--- config.mk ---
export PLATFORM = asap7
export DESIGN_NAME = alu_req_scheduler
export DESIGN_NICKNAME = d
export VERILOG_FILES = /design/src/rtl/alu_req_scheduler.sv
export SDC_FILE = /design/constraint.sdc
export NUM_CORES = 1
export LEC_CHECK = 0
export ABC_AREA = 1
export BUFFER_PORTS_ARGS = -buffer_cell BUFx2_ASAP7_75t_R
export CORE_MARGIN = 3
export CORE_UTILIZATION = 45
export CORNER = TC
export CTS_CLUSTER_DIAMETER = 5
export DETAILED_ROUTE_END_ITERATION = 8
export PLACE_DENSITY_LB_ADDON = 0.08
export SLEW_MARGIN = 20
export SYNTH_ARGS = -nofsm -noshare
export SYNTH_HDL_FRONTEND = slang
export SYNTH_SLANG_ARGS = --single-unit
--- constraint.sdc ---
# times in ps, capacitances in fF
create_clock -name clk -period 420 [get_ports clk]
set_clock_uncertainty 15 [all_clocks]
set_input_delay 21 -clock clk [delete_from_list [all_inputs] [get_ports clk]]
set_output_delay 21 -clock clk [all_outputs]
set_load 1 [all_outputs]
--- src/rtl/alu_req_scheduler.sv ---
`default_nettype none
// ============================================================================
// Module   : alu_req_scheduler
// Purpose  : Two-requester round-robin scheduler in front of one shared
//            combinational 8-bit ALU. A granted request has its operands
//            registered onto the ALU inputs. The ALU result is then captured
//            into a single tagged response channel. Divide-by-zero gets a
//            defined result plus an error flag. Carry is masked for non-add ops.
// Ports    : clk, rst_n                  - clock, async active-low reset
//            req_valid/ready[1:0]        - per-requester handshake
//            req_a/req_b[15:0]           - {req1, req0} 8-bit operands
//            req_op[7:0]                 - {req1, req0} 4-bit opcodes
//            alu_operand_a/b, alu_operation - registered ALU inputs
//            alu_result, alu_carry_out   - ALU combinational outputs
//            rsp_valid/ready, rsp_id, rsp_data, rsp_carry, rsp_err
//            busy                        - high when not IDLE
//            stat_cnt0/1                 - completion counters
// Config   : define ALU_SCHED_STATS_EN to build saturating per-requester
//            completion counters. Otherwise stat_cnt0/1 read 0.
// Revision : 1.0 - initial release
// ============================================================================
module alu_req_scheduler #(
  parameter logic [7:0] DIV_ZERO_RESULT = 8'hFF,
  parameter int         STAT_W          = 16
) (
  input  logic              clk,
  input  logic              rst_n,
  input  logic [1:0]        req_valid,
  output logic [1:0]        req_ready,
  input  logic [15:0]       req_a,
  input  logic [15:0]       req_b,
  input  logic [7:0]        req_op,
  output logic [7:0]        alu_operand_a,
  output logic [7:0]        alu_operand_b,
  output logic [3:0]        alu_operation,
  input  logic [7:0]        alu_result,
  input  logic              alu_carry_out,
  output logic              rsp_valid,
  input  logic              rsp_ready,
  output logic              rsp_id,
  output logic [7:0]        rsp_data,
  output logic              rsp_carry,
  output logic              rsp_err,
  output logic              busy,
  output logic [STAT_W-1:0] stat_cnt0,
  output logic [STAT_W-1:0] stat_cnt1
);

  localparam logic [3:0] OP_ADD = 4'b0000;
  localparam logic [3:0] OP_DIV = 4'b0011;

  typedef enum logic [1:0] {
    IDLE = 2'd0,
    EXEC = 2'd1,
    RESP = 2'd2
  } state_t;

  state_t state, state_nxt;
  logic   last_grant;
  logic   grant_id;
  logic   grant_any;
  logic   handshake;
  logic   div_zero;

  // Round-robin pick. On a tie, the requester that did not win last time gets the grant.
  always_comb begin
    grant_any = |req_valid;
    case (req_valid)
      2'b10:   grant_id = 1'b1;
      2'b11:   grant_id = ~last_grant;
      default: grant_id = 1'b0;
    endcase
  end

  assign handshake = (state == IDLE) && grant_any;

  // rst_n gates ready so that nothing is accepted while reset is asserted.
  always_comb begin
    req_ready = 2'b00;
    if (handshake && rst_n) begin
      req_ready[grant_id] = 1'b1;
    end
  end

  always_comb begin
    state_nxt = state;
    case (state)
      IDLE:    if (grant_any) state_nxt = EXEC;
      EXEC:    state_nxt = RESP;
      RESP:    if (rsp_ready) state_nxt = IDLE;
      default: state_nxt = IDLE;
    endcase
  end

  assign busy     = (state != IDLE);
  assign div_zero = (alu_operation == OP_DIV) && (alu_operand_b == 8'd0);

  always_ff @(posedge clk or negedge rst_n) begin
    if (!rst_n) begin
      state <= IDLE;
    end else begin
      state <= state_nxt;
    end
  end

  always_ff @(posedge clk or negedge rst_n) begin
    if (!rst_n) begin
      last_grant    <= 1'b1;
      alu_operand_a <= 8'd0;
      alu_operand_b <= 8'd0;
      alu_operation <= 4'd0;
      rsp_valid     <= 1'b0;
      rsp_id        <= 1'b0;
      rsp_data      <= 8'd0;
      rsp_carry     <= 1'b0;
      rsp_err       <= 1'b0;
    end else begin
      case (state)
        IDLE: begin
          if (grant_any) begin
            alu_operand_a <= grant_id ? req_a[15:8] : req_a[7:0];
            alu_operand_b <= grant_id ? req_b[15:8] : req_b[7:0];
            alu_operation <= grant_id ? req_op[7:4] : req_op[3:0];
            rsp_id        <= grant_id;
            last_grant    <= grant_id;
          end
        end
        EXEC: begin
          // The ALU inputs have been stable for a full cycle, so sample now.
          rsp_data  <= div_zero ? DIV_ZERO_RESULT : alu_result;
          rsp_err   <= div_zero;
          rsp_carry <= (alu_operation == OP_ADD) ? alu_carry_out : 1'b0;
          rsp_valid <= 1'b1;
        end
        RESP: begin
          if (rsp_ready) begin
            rsp_valid <= 1'b0;
          end
        end
        default: ;
      endcase
    end
  end

`ifdef ALU_SCHED_STATS_EN
  logic rsp_fire;
  assign rsp_fire = rsp_valid && rsp_ready;

  always_ff @(posedge clk or negedge rst_n) begin
    if (!rst_n) begin
      stat_cnt0 <= '0;
      stat_cnt1 <= '0;
    end else if (rsp_fire) begin
      if (!rsp_id && (stat_cnt0 != {STAT_W{1'b1}})) stat_cnt0 <= stat_cnt0 + 1'b1;
      if ( rsp_id && (stat_cnt1 != {STAT_W{1'b1}})) stat_cnt1 <= stat_cnt1 + 1'b1;
    end
  end
`else
  assign stat_cnt0 = '0;
  assign stat_cnt1 = '0;
`endif

endmodule
`default_nettype wire

## After elaboration in Yosys (flattened, before gate mapping)

Index checks and enable logic that the tools add are counted.

- Order comparisons: 2
- Reduce and logical (&&, ||, !) cells: 13
- Bitwise gates (word level): 1
- Eq/ne operators: 7
- Muxes and demuxes: 14

Operators with widths:

| cell | number |
|---|---|
| $mux W8 | 3 |
| $logic_not A8 Y1 | 1 |
| $eq A2 B2 Y1 const B | 3 |
| $mux W2 | 3 |
| $pmux W2 S3 | 1 |
| $reduce_and A2 Y1 | 3 |
| $eq A4 B2 Y1 const B | 1 |
| $logic_and A1 B1 Y1 | 4 |
| $logic_not A4 Y1 | 1 |
| $mux W4 | 1 |
| $ne A2 B2 Y1 const B | 2 |
| $pmux W1 S2 | 2 |
| $reduce_bool A2 Y1 | 2 |
| $mux W1 | 3 |
| $eq A2 B1 Y1 const B | 1 |
| $logic_not A2 Y1 | 1 |
| $lt A1 B2 Y1 const B | 1 |
| $reduce_or A2 Y1 | 1 |
| $demux W1 S1 | 1 |
| $ge A1 B1 Y1 const B | 1 |
| $not A1 Y1 | 1 |

- Output and inout bits: 67
- Register bits: 35
- Bits of input ports: 54
- Word-level logic and storage cells: 47

## Logic depth before layout (Yosys ltp)

Gate-level depths: netlist (run 1).

- Depth after elaboration: 7
- Depth in mapped cells: 6
- Mapped depth without buffers: 5

## Worst setup path before layout (run 1)

No wires, ideal clock.

- Path type: register to register
- Start: reg state[1]
- End: reg alu_operand_a[0]
- Data required time: 381.3 ps
- Setup slack: 191.5 ps
- Cell stages (with the launch flop): 7
- Path buffers: 1
- Arrival time: 189.9 ps
- Library setup time: 23.7 ps
- Period minus slack after synthesis: 228.5 ps
- Cells stage by stage: DFFASRHQNx1 NAND2x2 NOR2x2 INVx5 BUFx12f NAND2x2 OAI21x1

- Cells in the longest elaborated chain, start to end: 2

RTL lines:

| element | line | source |
|---|---|---|
| start, declared | 58 | `state_t state, state_nxt;` |
| start signal, assigned | 102 | `state <= state_nxt;` |
| $logic_not A2 Y1 | 118 | `case (state)` |
| $reduce_and A2 Y1 (no line) | - |  |
| end signal, assigned | 121 | `alu_operand_a <= grant_id ? req_a[15:8] : req_a[7:0];` |
| end, declared | 33 | `output logic [7:0] alu_operand_a,` |

Every way passes these cells.
A chain may end at the register's enable or synchronous reset.

## Worst setup path in the final report (run 1)

- Start: reg last_grant
- End: out req_ready[0]

- Cells in the longest elaborated chain, start to end: 7
- Elaborated cells on any way between the ends: 8
- Those cells by class: order compare: 2; mux: 4; bitwise: 1; reduce/logical: 1

RTL lines:

| element | line | source |
|---|---|---|
| start, declared | 59 | `logic last_grant;` |
| start signal, assigned | 125 | `last_grant <= grant_id;` |
| $not A1 Y1 (*) | 70 | `2'b11: grant_id = ~last_grant;` |
| $pmux W1 S2 (*) | 68 | `case (req_valid)` |
| $lt A1 B2 Y1 (implied by the code) / $ge A1 B1 Y1 (equally long branches) | 81 | `req_ready[grant_id] = 1'b1;` |
| $logic_and A1 B1 Y1 (implied by the code) | 81 |  |
| $mux W1 (implied by the code) | 81 |  |
| $demux W1 S1 (*) | 81 |  |
| $mux W2 (*) | 80 | `if (handshake && rst_n) begin` |
| end, declared | 29 | `output logic [1:0] req_ready,` |

Every way passes the cells marked *; elsewhere a longest branch is shown, timed or not.

==> impl_results.md, run 1 <==
* Row cnt at 31
* Setup TNS at 0 ps
* Largest net degree at the start of global routing at 28
* Critical Path AT at 272 ps
* Synth unique cells at 23
* Critical Path Start: last_grant$_DFFE_PN1P_
* PostCTS Resize Cnt at 0
* Yosys top cell by area: DFFASRHQNx1
* Final WL at 976 microns
* Commonest cells post-synth: OAI21x1, BUFx2, DFFASRHQNx1, INVx1, NOR2x1
* Crit path launch type: flop
* Synthesis-stage register bit count at 35
* Via Count at 2,739
* Largest fanout on the critical path at 21
* CTS Buf Count at 5
* Deepest clock path buffer count at 2
* Fmax at 3.248 GHz
* Fin crit share at 73.30%
* Routability cong. at 0.5166
* Switching pwr at 283.8 uW
* Hold slack final at 1.914 ps
* Core area at 71.86 sq um
* Final setup fails at 0
* Tightest Pin Transition at 178.0 ps
* Max cap viols at 0
* Routed length on M4 at 154 microns
* GR Util M4 at 4.780%
* Vias in the first global route at 2,821
* # IOs at 121
* CTS Root Cell: BUFx2
* Post-synth top area share at 39.76%
* Final antenna-violating net count at 0
* Mapped Avg Cell Area at 0.1340 sq um
* Pwr Total at 662.7 uW
* Gate power share at 60.4%
* Slew margin rel. at 44.36%
* Die width at 14.61 microns
* Min Tclk post-route at 307.9 ps
* Outcome: finished, final reports clean
* Grt M3 use at 10.32%
* # H-tree levels at 2
* Hold Path Class: primary input to asynchronous set/reset pin
* Dpl cells at 425
* Avg WL per Cell at 1.814 microns
* Clk slew on worst S/H paths at 33 ps
* Critical path required time at 384 ps
* Grt M2 use at 8.806%
* Clk Latency, worst-skew pair at 52 ps
* M3 WL post-DR at 421 microns
* DRC viols at 0
* Most Used Layer, Global Route: M3
* # clock sinks at 35
* Post-Place Setup Slack at 151.0 ps
* Fin cells at 538
* Initial core utilization at 46.44%
* Peak supply drop at 0.004681 V
* Fillers at 414
* Clock power share at 9.5%
* Register area share after synthesis at 39.76%
* Worst setup EP type: output pin
* N_diodes at 0
* Critical path class: flop to output pin
* Reg power frac at 30.1%
* TritonRoute pass-1 iters at 4
* Yosys warnings at 1
* Unrepaired setup endpoints after global routing: no
* GRT Total Usage at 5.617%
* CTS tree: built
* Area of the mapped netlist at 33.37 sq um
* Pleak at 32.39 nW
* Syn-to-layout area delta at 48.40%
* Cells after Synth at 249
* Fin nets at 529
* Fraction of registers with async set/reset at 100.0%
* Setup ws final at 112.1 ps
* Sw frac at 42.83%
* Top post-synthesis cells by area: DFFASRHQNx1, OAI21x1, NAND2x2, NOR2x1, BUFx2
* Die area at 213.5 sq um
* Share of layout cells above drive strength 1 at 50.63%
* Most numerous cell in the Yosys netlist: OAI21x1
* DPL Wire Length at 763.7 microns
* P_int at 378.8 uW
* Top_reg_cell synth: DFFASRHQNx1
* WL M2 at 267 microns
* Initial DRC Count at 57
* Pwr/cell area at 13,380 nW/um^2
* Die height at 14.61 microns
* Vias per std cell at 5.091
* Pins Over Slew Limit at 0
* Grt total ovfl at 0
* Global-route wire length before repair at 1484 microns
* Worst r2r src: state[1]$_DFFE_PN0P_
* Port Buf Inserts at 88
* Final Hold Fails at 0
==> registers in the layout (all words and copies together) (netlist names), 2 cells and up <==
| register | flops |
|---|---|
| alu_operand_a | 8 |
| rsp_data | 8 |
| alu_operation | 4 |
| alu_operand_b | 8 |
| state | 2 |
==> per-layer routing <==
layer | part of all wire (%) | up-vias
M2 | 27 | 1377
M6 | 0 | 0
M1 | - | 1109
M4 | 16 | 82
M7 | 0 | -
M3 | 43 | 171
M5 | 14 | 0
==> final timing paths <==
check	cells past startpoint	slack (ps)	end
min	4	2	alu_operand_a[3]$_DFFE_PN0P_
max	4	112	req_ready[0]
max in group asynchronous	4	326	last_grant$_DFFE_PN1P_
min reg2reg	1	41	last_grant$_DFFE_PN1P_
max reg2reg	6	131	alu_operand_b[3]$_DFFE_PN0P_
min in group clk	5	4	rsp_data[5]$_DFFE_PN0P_
==> worst max-delay path, stage by stage (launching register included) <==
cell and delay [ps]:
DFFASRHQNx1 70, OA21x2 33, INVx2 51, AND3x1 42, BUFx2 20
==> power groups by stage <==
stage                     Clock, mW  Sequential, mW  Combinational (mW)
after detailed placement          0           0.204               0.351
final                        0.0628           0.200               0.400
after global routing         0.0666           0.203               0.429
after global placement            0           0.203               0.349
after CTS                    0.0639           0.200               0.404
after floorplan                   0           0.201               0.286
==> area by class of cell <==
cell class / instances / area, sq um / area share (%)
Multi-Input combinational cell: 132 / 14.64 / 29.56
Clock buffer: 8 / 0.7873 / 1.590
Sequential cell: 35 / 13.27 / 26.79
Tie cell: 67 / 2.931 / 5.917
Timing Repair Buffer: 196 / 14.33 / 28.94
Tap cell: 62 / 1.808 / 3.650
Inverter: 38 / 1.764 / 3.562
==> kinds of logic after synthesis <==
logic type	count (synthesis)	synth area share, %
compound gates	55	19.22
buf+inv	80	16.12
flops	35	39.76
other cells	2	0.2621
simple gates	77	24.64
==> cell usage in the layout (no fill, tap or decap), drive strengths merged <==
cell type and n:
NAND2 29, AND3 3, AOI22 1, INV 38, DFFASRHQN 35, OAI21 42
NAND3 1, BUF 204, AO21 1, TIELO 32, AO22 1, AOI21 9
NOR2 35, AND2 9, TIEHI 35, OA21 1
==> timing repair <==
action / 4_1_cts / 5_1_grt
setup buffers: 0 / 0
hold endpoints to repair: 42 / 4
hold buffers: 101 / 4
==> through the flow <==
| stage | utilization [%] | instance area (sq um) |
|---|---|---|
| after CTS | 68.51 | 49.24 |
| final | 68.92 | 49.53 |
| after global routing | 68.92 | 49.53 |
| after detailed placement | 57.17 | 41.09 |
| after global placement | 57.17 | 41.09 |
| after floorplan | - | 36.22 |
Note: power is estimated with default switching activity, not from simulation.
==> run 2, diff against run 1 <==
--- a/config.mk
+++ b/config.mk
@@ -8,7 +8,7 @@
 export ABC_AREA = 1
 export BUFFER_PORTS_ARGS = -buffer_cell BUFx2_ASAP7_75t_R
 export CORE_MARGIN = 3
-export CORE_UTILIZATION = 45
+export CORE_UTILIZATION = 44
 export CORNER = TC
 export CTS_CLUSTER_DIAMETER = 5
 export DETAILED_ROUTE_END_ITERATION = 8
==> constraint.sdc (replaced) <==
# times in ps, capacitances in fF
create_clock -name clk -period 250 [get_ports clk]
set_clock_uncertainty 15 [all_clocks]
set_input_delay 12.5 -clock clk [delete_from_list [all_inputs] [get_ports clk]]
set_output_delay 12.5 -clock clk [all_outputs]
set_load 1 [all_outputs]
==> impl_results.md, run 2 (synthesis results as in run 1) <==
* Critical path required time at 223 ps (was 384 ps)
* Pins Over Slew Limit at 0 (unchanged)
* Post-Place Setup Slack at 14.24 ps (was 151.0 ps)
* Initial DRC Count at 34 (was 57)
* Final WL at 1098 microns (was 976 microns)
* Avg WL per Cell at 1.848 microns (was 1.814 microns)
* Clk Latency, worst-skew pair at 51 ps (was 52 ps)
* Via Count at 3,026 (was 2,739)
* R2r endpoint: alu_operand_b[4]$_DFFE_PN0P_ (was alu_operand_b[3]$_DFFE_PN0P_)
* WHS Endpoint: rsp_carry$_DFFE_PN0P_
* CTS tree: built (unchanged)
* Fmax at 3.806 GHz
* Critical Path AT at 235 ps (was 272 ps)
* Most frequent cells in the layout: BUFx2, OAI21x1, DFFASRHQNx1, TIEHIx1 (unchanged)
* Largest regs: alu_operand_a x8, alu_operand_b x8, rsp_data x8 (unchanged)
* R2R setup slack at 2 ps (was 131 ps)
* Clk slew on worst S/H paths at 31 ps (was 33 ps)
* Tightest Pin Transition at 106.9 ps (was 178.0 ps)
* DRC viols at 0 (unchanged)
* Grt total ovfl at 0 (unchanged)
* Outcome: finished, violations left (was finished, final reports clean)
* Routability cong. at 0.5127 (was 0.5166)
* Critical path class: flop to output pin (unchanged)
* Share of layout cells above drive strength 1 at 55.83% (was 50.63%)
* N_diodes at 0 (unchanged)
* Worst r2r src: last_grant$_DFFE_PN1P_ (was state[1]$_DFFE_PN0P_)
* Final antenna-violating net count at 0 (unchanged)
* Crit path launch type: flop (unchanged)
* CTS Root Cell: BUFx2 (unchanged)
* # clock sinks at 35 (unchanged)
* Initial core utilization at 46.15% (was 46.44%)
* Die area at 216.4 sq um (was 213.5 sq um)
* Vias in the first global route at 2,809 (was 2,821)
* Port Buf Inserts at 88 (unchanged)
* Fin crit share at 105.1%
* DPL Wire Length at 764.8 microns (was 763.7 microns)
* # H-tree levels at 2 (unchanged)
* Slowest CP cell: DFFASRHQNx1 (unchanged)
* CP Cell Sequence: OA21x2 > BUFx6f > AND3x1 > BUFx3 (was OA21x2 > INVx2 > AND3x1 > BUFx2)
* Worst setup EP type: output pin (unchanged)
* Slew margin rel. at 66.58% (was 44.36%)
* R2R depth at 6 (unchanged)
* Peak supply drop at 0.005295 V (was 0.004681 V)
* Largest net degree at the start of global routing at 26 (was 28)
* Largest fanout on the critical path at 22 (was 21)
* Unrepaired setup endpoints after global routing: yes (was no)
* Deepest clock path buffer count at 2 (unchanged)
* Global-route wire length before repair at 1466 microns (was 1484 microns)
* TritonRoute pass-1 iters at 2 (was 4)
* GRT Total Usage at 5.538% (was 5.617%)
* Hold_sp: alu_carry_out
* Final setup fails at 2 (was 0)
* Setup ws final at -12.71 ps (was 112.1 ps)
* Most common cell after layout, fill and taps aside: BUFx2 (unchanged)
* Fin cells at 594 (was 538)
* Hold slack final at 9.011 ps (was 1.914 ps)
* Pleak at 38.03 nW (was 32.39 nW)
* Pwr/cell area at 20,830 nW/um^2 (was 13,380 nW/um^2)
* Die width at 14.71 microns (was 14.61 microns)
* Largest stage delay on the critical path at 64 ps (was 70 ps)
* Pwr Total at 1.125 mW (was 662.7 uW)
* Vias per std cell at 5.094 (was 5.091)
* Die height at 14.71 microns (was 14.61 microns)
* Fin nets at 585 (was 529)
* Final Hold Fails at 0 (unchanged)
* # IOs at 121 (unchanged)
* Dpl cells at 429 (was 425)
* Worst hold path depth at 5
* Failing checks: negative setup slack
* Syn-to-layout area delta at 61.86% (was 48.40%)
* Max cap viols at 0 (unchanged)
* Hold Path Class: primary input to flop (was primary input to asynchronous set/reset pin)
* Row cnt at 31 (unchanged)
* Core area at 72.32 sq um (was 71.86 sq um)
* CTS Buf Count at 5 (unchanged)
* Min Tclk post-route at 262.7 ps
run 2: power breakdown:
part | internal, mW | switching [mW]
combinational | 0.309 | 0.384
clock | 0.0448 | 0.0534
sequential | 0.287 | 0.0465
run 2: layer usage:
layer	GRT usage [%]	vias up	wire, microns
M7	0	-	0
M2	8.897	1536	301
M1	-	1221	-
M4	5.183	68	188
M3	9.821	201	500
M5	3.824	0	107
M6	0	0	0
run 2: worst max path at each step:
stage                              endpoint              startpoint  slack [ps]  cells after the start
4_1_cts                        req_ready[0]    state[0]$_DFFE_PN0P_          -9                      5
3_5_place_dp   alu_operand_a[0]$_DFFE_PN0P_    state[1]$_DFFE_PN0P_          14                      5
2_1_floorplan  alu_operand_a[0]$_DFFE_PN0P_    state[1]$_DFFE_PN0P_          21                      6
6_report                       req_ready[1]  last_grant$_DFFE_PN1P_         -13                      4
5_1_grt                        req_ready[1]    state[0]$_DFFE_PN0P_         -22                      5
3_3_place_gp   alu_operand_a[1]$_DFFE_PN0P_    state[1]$_DFFE_PN0P_          17                      5
run 2: final cells by class:
type | count | area [sq um]
tie cells | 67 | 2.931
well taps | 62 | 1.808
fillers | 391 | 18.30
clock buffers | 8 | 0.7144
multi-input cells | 132 | 14.64
repair buffers | 252 | 18.90
flip-flops and latches | 35 | 13.27
inverters | 38 | 1.764
run 2: per-stage QoR:
| stage | area (sq um) | setup TNS [ps] | utilization [%] |
|---|---|---|---|
| final | 54.02 | -23.46 | 74.70 |
| after global routing | 54.02 | -70.63 | 74.70 |
| after CTS | 50.16 | -17.90 | 69.35 |
| after detailed placement | 41.61 | 0 | 57.54 |
| after global placement | 41.61 | 0 | 57.54 |
| after floorplan | 36.22 | 0 | - |
run 2: what timing repair did:
action,CTS,global route
hold endpoints to repair,65,19
setup buffers,4,0
setup endpoints to repair,2,9
pin swaps,2,0
resized for setup,7,0
hold buffers,101,53
run 2: critical path, delay by kind of cell (launching register included):
kind	cells	cell delay, ps
AO/OA/AOI/OAI	1	29
buffers and inverters	2	51
flip-flops	1	64
AND/OR/NAND/NOR	1	35
==> run 3, diff against run 2 <==
--- a/config.mk
+++ b/config.mk
@@ -8,11 +8,13 @@
 export ABC_AREA = 1
 export BUFFER_PORTS_ARGS = -buffer_cell BUFx2_ASAP7_75t_R
 export CORE_MARGIN = 3
-export CORE_UTILIZATION = 44
+export CORE_UTILIZATION = 45
 export CORNER = TC
+export CTS_BUF_LIST = BUFx2_ASAP7_75t_R
 export CTS_CLUSTER_DIAMETER = 5
 export DETAILED_ROUTE_END_ITERATION = 8
 export PLACE_DENSITY_LB_ADDON = 0.08
+export RECOVER_POWER = 100
 export SLEW_MARGIN = 20
 export SYNTH_ARGS = -nofsm -noshare
 export SYNTH_HDL_FRONTEND = slang
==> impl_results.md, run 3 (synthesis results as in run 1) <==
* Sw frac at 43.56% (was 43.02%)
* Dpl cells at 433 (was 429)
* Clock power share at 7.3% (was 8.7%)
* Global-route wire length before repair at 1536 microns (was 1466 microns)
* Largest regs: alu_operand_a x8, alu_operand_b x8, rsp_data x8 (unchanged)
* Die width at 14.61 microns (was 14.71 microns)
* Initial DRC Count at 75 (was 34)
* Pins Over Slew Limit at 0 (unchanged)
* # IOs at 121 (unchanged)
* WL M2 at 316 microns (was 301 microns)
* Pleak at 39.16 nW (was 38.03 nW)
* M3 WL post-DR at 515 microns (was 500 microns)
* DRC viols at 0 (unchanged)
* Fin cells at 604 (was 594)
* Largest net degree at the start of global routing at 32 (was 26)
* Vias in the first global route at 2,892 (was 2,809)
* Fin crit share at 99.00% (was 105.1%)
* Reg power frac at 29.4% (was 29.7%)
* Routability cong. at 0.5073 (was 0.5127)
* Critical path required time at 223 ps (about the same)
* CTS Root Cell: BUFx2 (unchanged)
* Die area at 213.5 sq um (was 216.4 sq um)
* Max cap viols at 0 (unchanged)
* Largest fanout on the critical path at 3 (was 22)
* DPL Wire Length at 788.4 microns (was 764.8 microns)
* # clock sinks at 35 (unchanged)
* Most common cell after layout, fill and taps aside: BUFx2 (unchanged)
* N_diodes at 0 (unchanged)
* Final WL at 1129 microns (was 1098 microns)
* Outcome: finished, final reports clean (was finished, violations left)
* Switching pwr at 493.8 uW (was 484.0 uW)
* Core area at 71.86 sq um (was 72.32 sq um)
* Most frequent cells in the layout: BUFx2, OAI21x1, INVx1, DFFASRHQNx1, TIEHIx1 (was BUFx2, OAI21x1, DFFASRHQNx1, TIEHIx1)
* P_int at 639.7 uW (was 641.1 uW)
* Crit path launch type: flop (unchanged)
* Final setup fails at 0 (was 2)
* # H-tree levels at 2 (unchanged)
* Clk slew on worst S/H paths at 34 ps (was 31 ps)
* CTS tree: built (unchanged)
* Fin nets at 595 (was 585)
* TritonRoute pass-1 iters at 4 (was 2)
* Slew margin rel. at 54.50% (was 66.58%)
* Pwr/cell area at 20,560 nW/um^2 (was 20,830 nW/um^2)
* Row cnt at 31 (unchanged)
* Min Tclk post-route at 247.5 ps (was 262.7 ps)
* Hold Path Class: primary input to asynchronous set/reset pin (was primary input to flop)
* Vias per std cell at 5.126 (was 5.094)
* Initial core utilization at 46.44% (was 46.15%)
* Final Hold Fails at 0 (unchanged)
* Share of layout cells above drive strength 1 at 56.27% (was 55.83%)
* Final antenna-violating net count at 0 (unchanged)
* Via Count at 3,096 (was 3,026)
* Final core utilization at 76.71% (was 74.70%)
* Grt total ovfl at 0 (unchanged)
* Fillers at 367 (was 391)
* Multi-input gate area at 14.64 sq um (unchanged)
* Syn-to-layout area delta at 65.18% (was 61.86%)
* Avg WL per Cell at 1.869 microns (was 1.848 microns)
* Tightest Pin Transition at 145.6 ps (was 106.9 ps)
* Critical Path AT at 220 ps (was 235 ps)
* Worst setup EP type: output pin (unchanged)
* Clk Latency, worst-skew pair at 53 ps (was 51 ps)
* Peak supply drop at 0.005108 V (was 0.005295 V)
* Gate power share at 63.3% (was 61.6%)
* Deepest clock path buffer count at 2 (unchanged)
* Port Buf Inserts at 88 (unchanged)
* GRT Total Usage at 5.791% (was 5.538%)
* Critical path class: flop to output pin (unchanged)
* Routed length on M4 at 158 microns (was 188 microns)
* Register area at 13.27 sq um (unchanged)
* Unrepaired setup endpoints after global routing: yes (unchanged)
* Fmax at 4.041 GHz (was 3.806 GHz)
* CTS Buf Count at 5 (unchanged)
* Die height at 14.61 microns (was 14.71 microns)
## run 3: cell count changes in the layout (fill, tap and decap cells not counted)
cell     change
BUFx4f       +1
BUFx3        +3
BUFx4        +1
INVx1        +2
INVx6        +1
BUFx10       -1
INVx5        -1
BUFx6f       +3
INVx4        +1
BUFx12f      +1
INVx2        -1
## run 3: worst paths after layout
path / startpoint / slack, ps / end / cells past startpoint
worst max-delay path: state[1]$_DFFE_PN0P_ / 3 / req_ready[1] / 5
worst max register to register: state[0]$_DFFE_PN0P_ / 5 / alu_operand_b[5]$_DFFE_PN0P_ / 7
worst min-delay path: rst_n / 3 / alu_operand_a[6]$_DFFE_PN0P_ / 5
min in group clk: alu_carry_out / 6 / rsp_carry$_DFFE_PN0P_ / 5
worst min register to register: rsp_id$_DFFE_PN0P_ / 42 / rsp_id$_DFFE_PN0P_ / 1
max in group asynchronous: rst_n / 112 / last_grant$_DFFE_PN1P_ / 5
## run 3: what timing repair did
action,CTS,global route
cloned,2,0
hold endpoints to repair,66,20
resized for setup,11,2
hold buffers,103,51
setup buffers,7,0
pin swaps,5,1
setup endpoints to repair,2,10
## run 3: power groups by stage
stage | logic (mW) | registers (mW) | clock network, mW
6_report | 0.718 | 0.333 | 0.0826
5_1_grt | 0.761 | 0.339 | 0.0876
4_1_cts | 0.708 | 0.335 | 0.0830
3_5_place_dp | 0.631 | 0.343 | 0
3_3_place_gp | 0.626 | 0.341 | 0
2_1_floorplan | 0.481 | 0.337 | 0
## run 3: stage by stage
stage	worst slack [ps]	setup TNS, ps	total power, mW	hold slack (ps)	instance area, sq um
after floorplan	21.46	0	0.8182	-29.17	36.22
after global placement	17.98	0	0.9669	-4.034	42.19
after detailed placement	14.41	0	0.9737	-4.233	42.19
after CTS	0.9196	0	1.126	-36.65	51.42
after global routing	-7.162	-17.55	1.187	3.916	55.13
final	2.512	0	1.134	3.241	55.13
## run 3: cell type report
| class | instances | area share, % |
|---|---|---|
| Tie cell | 67 | 5.316 |
| Tap cell | 62 | 3.280 |
| Clock inverter | 2 | 0.2116 |
| Clock buffer | 6 | 0.7934 |
| Inverter | 38 | 3.227 |
| Multi-Input combinational cell | 132 | 26.55 |
| Timing Repair Buffer | 262 | 36.55 |
| Sequential cell | 35 | 24.07 |
## run 3: critical path: stages, from the launching register on
cell	delay, ps
DFFASRHQNx1	75
NAND2x2	24
NOR2x2	17
BUFx12f	20
AND3x1	14
BUFx3	18
## run 3: per-layer routing
layer  track usage (%)  vias to the layer above  part of all wire [%]
M1                   -                     1241                     -
M2               9.060                     1579                    28
M5               3.521                        0                    12
M3               11.29                      196                    46
M4               4.761                       80                    14
M7                   0                        -                     0
M6                   0                        0                     0
